===== src/rtl/div_hilo_ctrl.sv =====
// HI/LO register file and sequencer wrapped around the restoring divider.
// Ports: clk, reset | start, funct, dataA, dataB, div_result ->
//   div_signal, div_dataA, div_dataB, stall, div_zero, hilo_out
module div_hilo_ctrl #(
  parameter int DIV_CYCLES = 32
) (
  input  logic        clk,
  input  logic        reset,
  input  logic        start,
  input  logic [5:0]  funct,
  input  logic [31:0] dataA,
  input  logic [31:0] dataB,
  input  logic [63:0] div_result,
  output logic [5:0]  div_signal,
  output logic [31:0] div_dataA,
  output logic [31:0] div_dataB,
  output logic        stall,
  output logic        div_zero,
  output logic [31:0] hilo_out
);

  localparam int CW = $clog2(DIV_CYCLES) + 1;
  localparam logic [CW-1:0] LAST = CW'(DIV_CYCLES - 1);

  localparam logic [5:0] F_DIVU = 6'd27;
  localparam logic [5:0] F_MFHI = 6'd16;
  localparam logic [5:0] F_MFLO = 6'd18;
  localparam logic [5:0] F_MTHI = 6'd17;
  localparam logic [5:0] F_MTLO = 6'd19;

  localparam logic [5:0] CMD_IDLE = 6'd0;
  localparam logic [5:0] CMD_LOAD = 6'd27;
  localparam logic [5:0] CMD_OUT  = 6'd63;

  typedef enum logic [1:0] {
    IDLE,
    LOAD,
    RUN,
    OUT
  } state_t;

  state_t        state;
  state_t        next;
  logic [CW-1:0] cnt;
  logic [31:0]   hi;
  logic [31:0]   lo;
  logic [5:0]    sig_next;

  logic is_divu;
  logic is_mfhi;
  logic is_mflo;
  logic is_mthi;
  logic is_mtlo;
  logic hilo_op;
  logic take;
  logic b_zero;

  assign is_divu = funct == F_DIVU;
  assign is_mfhi = funct == F_MFHI;
  assign is_mflo = funct == F_MFLO;
  assign is_mthi = funct == F_MTHI;
  assign is_mtlo = funct == F_MTLO;
  assign hilo_op = is_divu | is_mfhi | is_mflo
                 | is_mthi | is_mtlo;
  assign b_zero  = dataB == 32'd0;

  // Instructions are only accepted in IDLE;
  // otherwise upstream holds them via stall.
  assign take  = start & (state == IDLE);
  assign stall = (state != IDLE) & start & hilo_op;

  always_comb begin
    next = state;
    unique case (state)
      IDLE: if (take & is_divu & ~b_zero) next = LOAD;
      LOAD: next = RUN;
      RUN:  if (cnt == LAST) next = OUT;
      OUT:  next = IDLE;
      default: next = IDLE;
    endcase
  end

  // Command is registered from the next state so
  // it tracks the state register edge for edge.
  always_comb begin
    sig_next = CMD_IDLE;
    if (next == LOAD) sig_next = CMD_LOAD;
    if (next == OUT)  sig_next = CMD_OUT;
  end

  always_ff @(posedge clk or posedge reset) begin
    if (reset) begin
      state      <= IDLE;
      div_signal <= CMD_IDLE;
      cnt        <= '0;
      hi         <= '0;
      lo         <= '0;
      div_dataA  <= '0;
      div_dataB  <= '0;
      div_zero   <= 1'b0;
      hilo_out   <= '0;
    end else begin
      state      <= next;
      div_signal <= sig_next;
      if (state == LOAD) cnt <= '0;
      else if (state == RUN) cnt <= cnt + 1'b1;
      if (state == OUT) begin
        hi <= div_result[63:32];
        lo <= div_result[31:0];
      end
      if (take) begin
        unique case (1'b1)
          is_divu: begin
            if (b_zero) begin
              // Divide by zero bypasses the divider.
              hi       <= dataA;
              lo       <= 32'hFFFF_FFFF;
              div_zero <= 1'b1;
            end else begin
              div_dataA <= dataA;
              div_dataB <= dataB;
              div_zero  <= 1'b0;
            end
          end
          is_mthi: hi <= dataA;
          is_mtlo: lo <= dataA;
          is_mfhi: hilo_out <= hi;
          is_mflo: hilo_out <= lo;
          default: ;
        endcase
      end
    end
  end

endmodule


===== config.mk =====
export PLATFORM = asap7
export DESIGN_NAME = div_hilo_ctrl
export DESIGN_NICKNAME = d
export VERILOG_FILES = /design/src/rtl/div_hilo_ctrl.sv
export SDC_FILE = /design/constraint.sdc
export NUM_CORES = 1
export LEC_CHECK = 0
export BUFFER_PORTS_ARGS = -buffer_cell BUFx2_ASAP7_75t_R
export CORE_ASPECT_RATIO = 0.8
export CORE_MARGIN = 1
export CORE_UTILIZATION = 50
export CORNER = WC
export DETAILED_ROUTE_END_ITERATION = 8
export PLACE_DENSITY = 0.86
export REMOVE_ABC_BUFFERS = 1
export SETUP_SLACK_MARGIN = 30.0
export SLEW_MARGIN = 30
export SYNTH_ARGS = -nofsm -noshare
export SYNTH_HDL_FRONTEND = slang
export SYNTH_SLANG_ARGS = --single-unit

===== constraint.sdc =====
# times in ps, capacitances in fF
create_clock -name clk -period 850 [get_ports clk]
set_input_delay 42.5 -clock clk [delete_from_list [all_inputs] [get_ports clk]]
set_output_delay 42.5 -clock clk [all_outputs]
set_load 0.5 [all_outputs]

* Yosys cells after proc, flatten, opt, wreduce, memory -nomap -nowiden
Index checks and enable logic that the tools add are counted.
** Cells by class
- Add/sub/neg operators :: 1
- Equality and inequality tests :: 11
- Multiplexer cells :: 17
- Bitwise logic cells :: 10
- Reduce and logical (&&, ||, !) cells :: 8
** Operators by type and width (number)
- two-way mux 32 bit :: 6
- one-hot mux 32 bit (2 select lines) :: 3
- equality test 6 x 5 -> 1 bit (second input constant) :: 6
- logical NOT 32 bit :: 1
- two-way mux 6 bit :: 3
- one-hot mux 2 bit (4 select lines) :: 1
- adder 6 x 1 -> 6 bit (second input constant) :: 1
- equality test 2 bit (second input constant) :: 3
- nonzero test 2 bit :: 3
- bitwise AND 1 bit :: 5
- two-way mux 5 bit :: 1
- equality test 2 x 1 -> 1 bit (second input constant) :: 2
- two-way mux 2 bit :: 2
- bitwise OR 1 bit :: 4
- AND reduction 2 bit :: 2
- AND reduction 3 bit :: 1
- logical NOT 2 bit :: 1
- two-way mux 1 bit :: 1
- NOT 1 bit :: 1
** Storage, ports and cells
- Register bits :: 175
- Bits of input ports :: 137
- Output and inout port bits :: 104
- Logic and storage cells :: 56

* Depth between registers and ports, before layout
Gate-level depths: netlist (run 1).
- Word-level depth :: 9
- Mapped depth :: 8
- Mapped depth without buffers :: 5

* Worst setup path after synthesis (run 1)
Ideal clock, no wire load.
- Path type :: reg-to-reg
- Start point :: reg state[1]
- End point :: reg lo[10]
- Setup time :: 34.0 ps
- Arrival time :: 429.6 ps
- Required time :: 816.0 ps
- Setup slack :: 386.3 ps
- Cell stages (with the launch flop) :: 9
- Path buffers :: 3
- Clock period less this slack :: 463.7 ps
- Cell sequence :: DFFASRHQNx1 > BUFx6f > NAND3x1 > OR5x1 > OR2x2 > BUFx2 > BUFx2 > NAND2x1 > OA22x2
** On the way
- Cells in the longest elaborated chain, start to end :: 5
- Elaborated cells on any way between the ends :: 7
- Those cells by class :: eq/ne (1); mux (4); bitwise (1); reduce/logical (1)
** RTL lines
- from (decl) :: line 42 : state_t state;
- from (signal assigned) :: line 103 : state <= next;
- equality test 2 bit :: line 107 : if (state == OUT) begin
- two-way mux 32 bit :: line 107
- two-way mux 32 bit :: line 114 : if (b_zero) begin
- one-hot mux 32 bit (2 select lines) :: line 112 : unique case (1'b1)
- two-way mux 32 bit (*) :: line 111 : if (take) begin
- to (signal assigned) :: line 109 : lo <= div_result[31:0];
- to (signal assigned) :: line 126 : is_mtlo: lo <= dataA;
- to (decl) :: line 46 : logic [31:0] lo;
Every way passes the cells marked *; elsewhere a longest branch is shown, timed or not.
A chain may end at the register's enable or synchronous reset.

* Worst setup path after layout (run 1)
- Start point :: reg state[0]
- End point :: reg hi[21]
** On the way
- Cells in the longest elaborated chain, start to end :: 5
- Elaborated cells on any way between the ends :: 7
- Those cells by class :: eq/ne (1); mux (4); bitwise (1); reduce/logical (1)
** RTL lines
- equality test 2 bit :: line 107
- two-way mux 32 bit :: line 107
- two-way mux 32 bit :: line 114
- one-hot mux 32 bit (2 select lines) :: line 112
- two-way mux 32 bit (*) :: line 111
- to (signal assigned) :: line 108 : hi <= div_result[63:32];
- to (signal assigned) :: line 116 : hi <= dataA;
- to (signal assigned) :: line 125 : is_mthi: hi <= dataA;
- to (decl) :: line 45 : logic [31:0] hi;
Marked as above.

==> results of run 1 <==
[per-stage QoR]
stage / area [µm²] / hold WS (ps) / TNS (ps) / instances
final: 179 / 3.32 / 0 / 1624
after global routing: 179 / 0.294 / 0 / 1624
after CTS: 176 / 0.0364 / 0 / 1599
after detailed placement: 158 / 82.7 / 0 / 1388
after global placement: 157 / 81.9 / 0 / 1382
after floorplan: 135 / 58.1 / -7739 / 1019
[sequential cells by signal, indices dropped and copies added (netlist names)]
signal / flops
state: 2
hi: 32
div_dataA: 32
cnt: 6
hilo_out: 32
div_dataB: 32
lo: 32
div_zero: 1
div_signal: 1
[power groups by stage]
stage               Combinational [mW]  Clock (mW)  Sequential (mW)
global placement                0.0661           0            0.194
detailed placement              0.0670           0            0.194
floorplan                       0.0430           0            0.195
global route                    0.0872       0.161            0.192
finish                          0.0828       0.155            0.191
CTS                             0.0794       0.156            0.191
[routing by layer]
| layer | share of wire [%] | up-vias | track usage (%) | wire length (µm) |
|---|---|---|---|---|
| M1 | - | 4103 | - | - |
| M2 | 32 | 5938 | 27.4 | 1080 |
| M3 | 50 | 974 | 23.8 | 1690 |
| M4 | 14 | 148 | 3.36 | 471 |
| M5 | 4.3 | 2 | 3.81 | 146 |
| M6 | 0 | 2 | 0 | 0 |
| M7 | 0.23 | - | 0.249 | 8 |
[kinds of logic (layout without fill, tap and decap cells)]
logic type | count (synthesis) | after routing
buf+inv | 259 | 673
flops | 170 | 170
simple gates | 167 | 167
compound gates | 336 | 336
other cells | 1 | 170
xor+xnor | 2 | 2
[layout make-up]
cell class	count	area share [%]
flip-flops and latches	170	36.0
multi-input cells	505	30.9
repair buffers	467	19.9
inverters	174	4.28
tie cells	170	4.15
clock buffers	19	2.08
well taps	106	1.73
clock inverters	13	0.863
[cells in the final DEF (no fill, tap or decap), types with 4 or more instances in the layout]
cell	n
BUFx2	444
INVx1	172
DFFASRHQNx1	170
TIEHIx1	170
AO21x1	72
NOR2x1	68
NAND2x1	67
OA211x2	66
AOI21x1	64
OA22x2	63
OAI21x1	34
AO221x1	32
BUFx10	17
BUFx6f	8
OR2x2	7
OR4x1	7
BUFx3	6
OR5x1	4
OR3x1	4
AND3x1	4
INVx4	4
INVx5	4
BUFx5	4
[path summary, 6_finish.rpt]
kind                              start             to  depth (start not counted)
setup / recovery               state[0]         hi[21]                          6
max in group asynchronous         reset         hi[18]                          9
min in group asynchronous         reset  div_dataB[13]                          5
hold reg to reg            hilo_out[27]   hilo_out[27]                          1
hold / removal                dataA[13]  div_dataA[13]                          5
setup reg to reg               state[0]         hi[21]                          6
[critical path: stages, from the launching register on]
cell and delay, ps:
DFFASRHQNx1 157, NAND3x1 55, OR5x1 63, OR3x1 94, OA31x2 157, OA22x2 70, BUFx2 27
[timing repair]
item	CTS	global route
setup buffers	0	0
hold buffers	179	21
hold endpoints to repair	193	34
==> flow_summary.toml, run 1 <==
[floorplan]
initial_core_util_pct = 51.4
io_pins = 241
die_h_um = 16.7
die_w_um = 20.3
num_rows = 53
coreArea_um2 = 261
dieArea_um2 = 339

[timing]
clock_skew_ps = 9.75
slew_violations = 0
worst_slack_ps = 182
timing.fmax_ghz = 1.50
period_needed_ps = 668
max_slew.worst_pin.slew_ps = 225
hold_viol = 0
slew_headroom_pct = 29.6
fin_crit_sh_pct = 78.6
finalSetupViolCount = 0
rsz0062_at_grt = "false"

[synthesis]
synth.top_cells.by_area = "DFFASRHQNx1 (48%), OA22x2 (6.8%), OA211x2 (5.7%)"
yosysMostFrequentCell = "INVx1"
synthAdderAreaFrac_pct = 0
yosysWarningCount = 1
syn_area_per_cell_um2 = 0.144
yosysSeqAreaShare_pct = 48.0
async_flop_share_pct = 100
syn_area_um2 = 134
synthCells = 935
synth_common_cells = "INVx1 (174), DFFASRHQNx1 (170), AO21x1 (72)"
yosys.area.top_type_share_pct = 48.0
synth_compound_gate_area_share_pct = 29.8
synth_cell_types = 29
ys.flop_type = "DFFASRHQNx1"
synthXorXnorAreaFrac_pct = 0.239
yosys.area_share.simple_pct = 11.2
synth_comb_area_leader = "compound AO/OA/AOI/OAI gates"
yosys_register_bits = 170
yosys.area.top_type = "DFFASRHQNx1"

[critical_path]
critPathKind = "flop to flop"
startpoint_type = "flop"
critical_path_arrival_ps = 759
worstSetupEndpointType = "flop"
rrSetupSlack_ps = 182
cp_max_fo = 32
required_ps = 941

[final_layout]
antenna_cells = 0
fill_cells = 1212
register_area_um2 = 64.4
syn2layout_area_growth_pct = 33.3
drive_gt1_share_pct = 42.3
fin_util_pct = 68.5
multiInputGateArea_um2 = 55.4
fin_nets = 1642

[power]
power-per-cell-area_nw_per_um2 = 2400
power_uw = 429
p_int_uw = 304
switching_power_uw = 123
p_comb_share_pct = 19.3
p_seq_share_pct = 44.5
vdd_drop_max_uv = 1150
p_sw_share_pct = 28.7
clkPwrFrac_pct = 36.2
leakagePower_nw = 1860

[clocking]
clk_path_buf_depth = 2
cts_tree = "done"
insertion_delay_ps = 126
cts.sink_count = 170
cts_buffers = 17
cts_resized = 0
htreeDepth = 4
clockRootBuffer = "BUFx4"
cts.clk_slew.worst_paths_ps = 27

[drt]
finalWirelength_mm = 3.41
vias = 11167
drt_iter0_markers = 359
first_pass_iters = 5
drc = 0
ant_nets = 0
avgViaCountPerCell = 6.88
wire_per_inst_um = 2.10

[run]
maxCapViolCount = 0

[placement]
gp_congestion = 0.552
pre_cts_ws_ps = 227
port_buffers = 240
dp_hpwl_mm = 2.20

[global_route]
overflow = 0
grt_pass1_wl_mm = 5.20
grt_max_degree = 66
grt_pass1_vias = 10447
grt_usage_pct = 11.9

[run_status]
outcome = "complete, no violations"

[min_path]
hold_class = "primary input to flop"
No activity file was read; power rests on OpenSTA's default activity.
==> run 2, diff against run 1 <==
ABC_AREA = 1   (was not set)
CORE_UTILIZATION = 51   (was 50)
clock period = 575 ps   (was 850 ps; I/O delays follow)
==> flow_summary.toml, run 2 <==
[critical_path]
critPathKind = "flop to flop"
cp_max_fo = 38
cp.buffers_inverters = 2
startpoint_type = "flop"
critical_path_arrival_ps = 621
worstSetupEndpointType = "flop"
slowest_delay_ps = 122
crit_chain = "AND3x4, NAND2x1, NOR2x2, OAI21x1, BUFx5, NOR2x1, BUFx2, AOI21x1"
crit_slowest_cell = "DFFASRHQNx1"
path_delay_family = "simple AND/OR/NAND/NOR gates"
required_ps = 666

[clocking]
insertion_delay_ps = 129
cts_buffers = 17
cts.clk_slew.worst_paths_ps = 28
htreeDepth = 4
clockRootBuffer = "BUFx4"
cts.sink_count = 170
clk_path_buf_depth = 2
cts_tree = "done"

[power]
clkPwrFrac_pct = 34.2
leakagePower_nw = 2090
p_comb_share_pct = 25.5
power_uw = 673
vdd_drop_max_uv = 1500
p_int_uw = 459
power-per-cell-area_nw_per_um2 = 3380
p_seq_share_pct = 40.3
p_sw_share_pct = 31.5
switching_power_uw = 212

[drt]
drc = 0
first_pass_iters = 4
wire_per_inst_um = 1.99
drt_iter0_markers = 328
ant_nets = 0
vias = 12130
avgViaCountPerCell = 6.48
finalWirelength_mm = 3.72

[final_layout]
multiInputGateArea_um2 = 64.5
register_area_um2 = 64.4
fin_nets = 1885
drive_gt1_share_pct = 43.9
antenna_cells = 0
fin_util_pct = 71.7
layout_commonest_cell = "BUFx2"
layout_common_cells = "BUFx2 (588), INVx1 (178), DFFASRHQNx1 (170), TIEHIx1 (170), NOR2x1 (101)"
syn2layout_area_growth_pct = 39.0
fill_cells = 1145

[timing]
finalSetupViolCount = 0
max_slew.worst_pin.slew_ps = 209
slew_violations = 0
fin_crit_sh_pct = 92.2
slew_headroom_pct = 34.7
timing.fmax_ghz = 1.89
rsz0062_at_grt = "true"
whs_ps = 4.41
period_needed_ps = 530
hold_viol = 0
clock_skew_ps = 8.91

[global_route]
overflow = 0
grt_pass1_vias = 11492
grt_pass1_wl_mm = 5.79
grt_usage_pct = 12.9
grt_max_degree = 63

[floorplan]
num_rows = 55
coreArea_um2 = 277
dieArea_um2 = 352
die_h_um = 17.0
io_pins = 241
initial_core_util_pct = 51.5
die_w_um = 20.7

[run_status]
outcome = "complete, no violations"

[synthesis]
async_flop_share_pct = 100
yosys.area.top_type = "DFFASRHQNx1"
yosys_register_bits = 170
synthCells = 1019
yosysSeqAreaShare_pct = 45.1
yosysWarningCount = 1
yosys.area.top_type_share_pct = 45.1
synth_cell_types = 27
ys.flop_type = "DFFASRHQNx1"
synth_common_cells = "INVx1 (180), DFFASRHQNx1 (170), NOR2x1 (101)"
synth.top_cells.by_area = "DFFASRHQNx1 (45%), OAI21x1 (8.2%), NOR2x1 (6.2%)"
yosysMostFrequentCell = "INVx1"
syn_area_per_cell_um2 = 0.140
syn_area_um2 = 143

[placement]
gp_congestion = 0.567
dp_hpwl_mm = 2.27
port_buffers = 240

[min_path]
hold_class = "primary input to flop"

[run]
maxCapViolCount = 0
==> run 2: changes by cell type in the layout (fill, tap and decap cells not counted), sizes merged, moves of 34 or more <==
cell   delta
OA21     +36
BUF     +141
OAI21    +66
AND2     +67
OA22     -62
OA211    -66
NOR2     +34
NAND2    +47
AO21     -37
==> run 2: path summary, 6_finish.rpt <==
check | from | endpoint | slack [ps] | cells after the start
worst min-delay path | div_result[38] | hi[6] | 4 | 6
min in group asynchronous | reset | cnt[4] | 20 | 6
worst max register to register | state[0] | div_dataB[0] | 45 | 8
max in group asynchronous | reset | hilo_out[8] | 422 | 7
worst max-delay path | state[0] | div_dataB[0] | 45 | 8
worst min register to register | hilo_out[25] | hilo_out[25] | 82 | 1
==> run 2: kinds of logic after synthesis <==
logic type	Yosys count	share of synthesized area, %
compound gates	272	22.4
buf+inv	249	9.82
flops	170	45.1
other cells	1	0.0306
simple gates	327	22.7
==> run 2: area by class of cell <==
class                      instances  share of cell area (%)
inverter                         181                    4.03
sequential                       170                    32.4
multi-input combinational        599                    32.4
timing repair buffer             609                    23.1
clock buffer                      18                    1.80
tap                              110                    1.61
clock inverter                    14                   0.902
tie                              170                    3.74
==> run 2: per-layer routing <==
metal	vias to the layer above	track usage [%]	wire length (µm)	share of wire (%)
M3	1002	27.4	1900	51
M1	4487	-	-	-
M5	0	2.41	95	2.6
M7	-	0	0	0
M6	0	0	0	0
M4	143	5.47	588	16
M2	6498	27.7	1130	30
==> run 2: repair_timing <==
| item | 4_1_cts | 5_1_grt |
|---|---|---|
| setup endpoints to repair | 0 | 13 |
| gates resized for setup | 0 | 4 |
| hold buffers | 307 | 34 |
| setup buffers | 0 | 0 |
| endpoints found under the hold margin | 192 | 28 |
==> run 2: through the flow <==
stage | instances | setup TNS [ps] | instance area, µm² | setup WS (ps)
after floorplan | 1120 | -159537 | 144 | -1043
after global placement | 1496 | 0 | 168 | 98.1
after detailed placement | 1498 | 0 | 168 | 89.6
after CTS | 1837 | 0 | 196 | 46.9
after global routing | 1871 | 0 | 199 | 28.6
final | 1871 | 0 | 199 | 44.6
==> run 2: power by group through the flow <==
stage	Combinational (mW)	Clock [mW]	Sequential, mW
global placement	0.133	0	0.275
CTS	0.165	0.230	0.271
floorplan	0.0997	0	0.276
global route	0.180	0.239	0.273
finish	0.171	0.230	0.271
detailed placement	0.136	0	0.276
==> run 2: worst min-delay path, cell delays in order <==
cell and delay (ps):
BUFx2 23, BUFx2 27, AO21x1 33, OAI21x1 11, NAND2x1 10, BUFx2 26
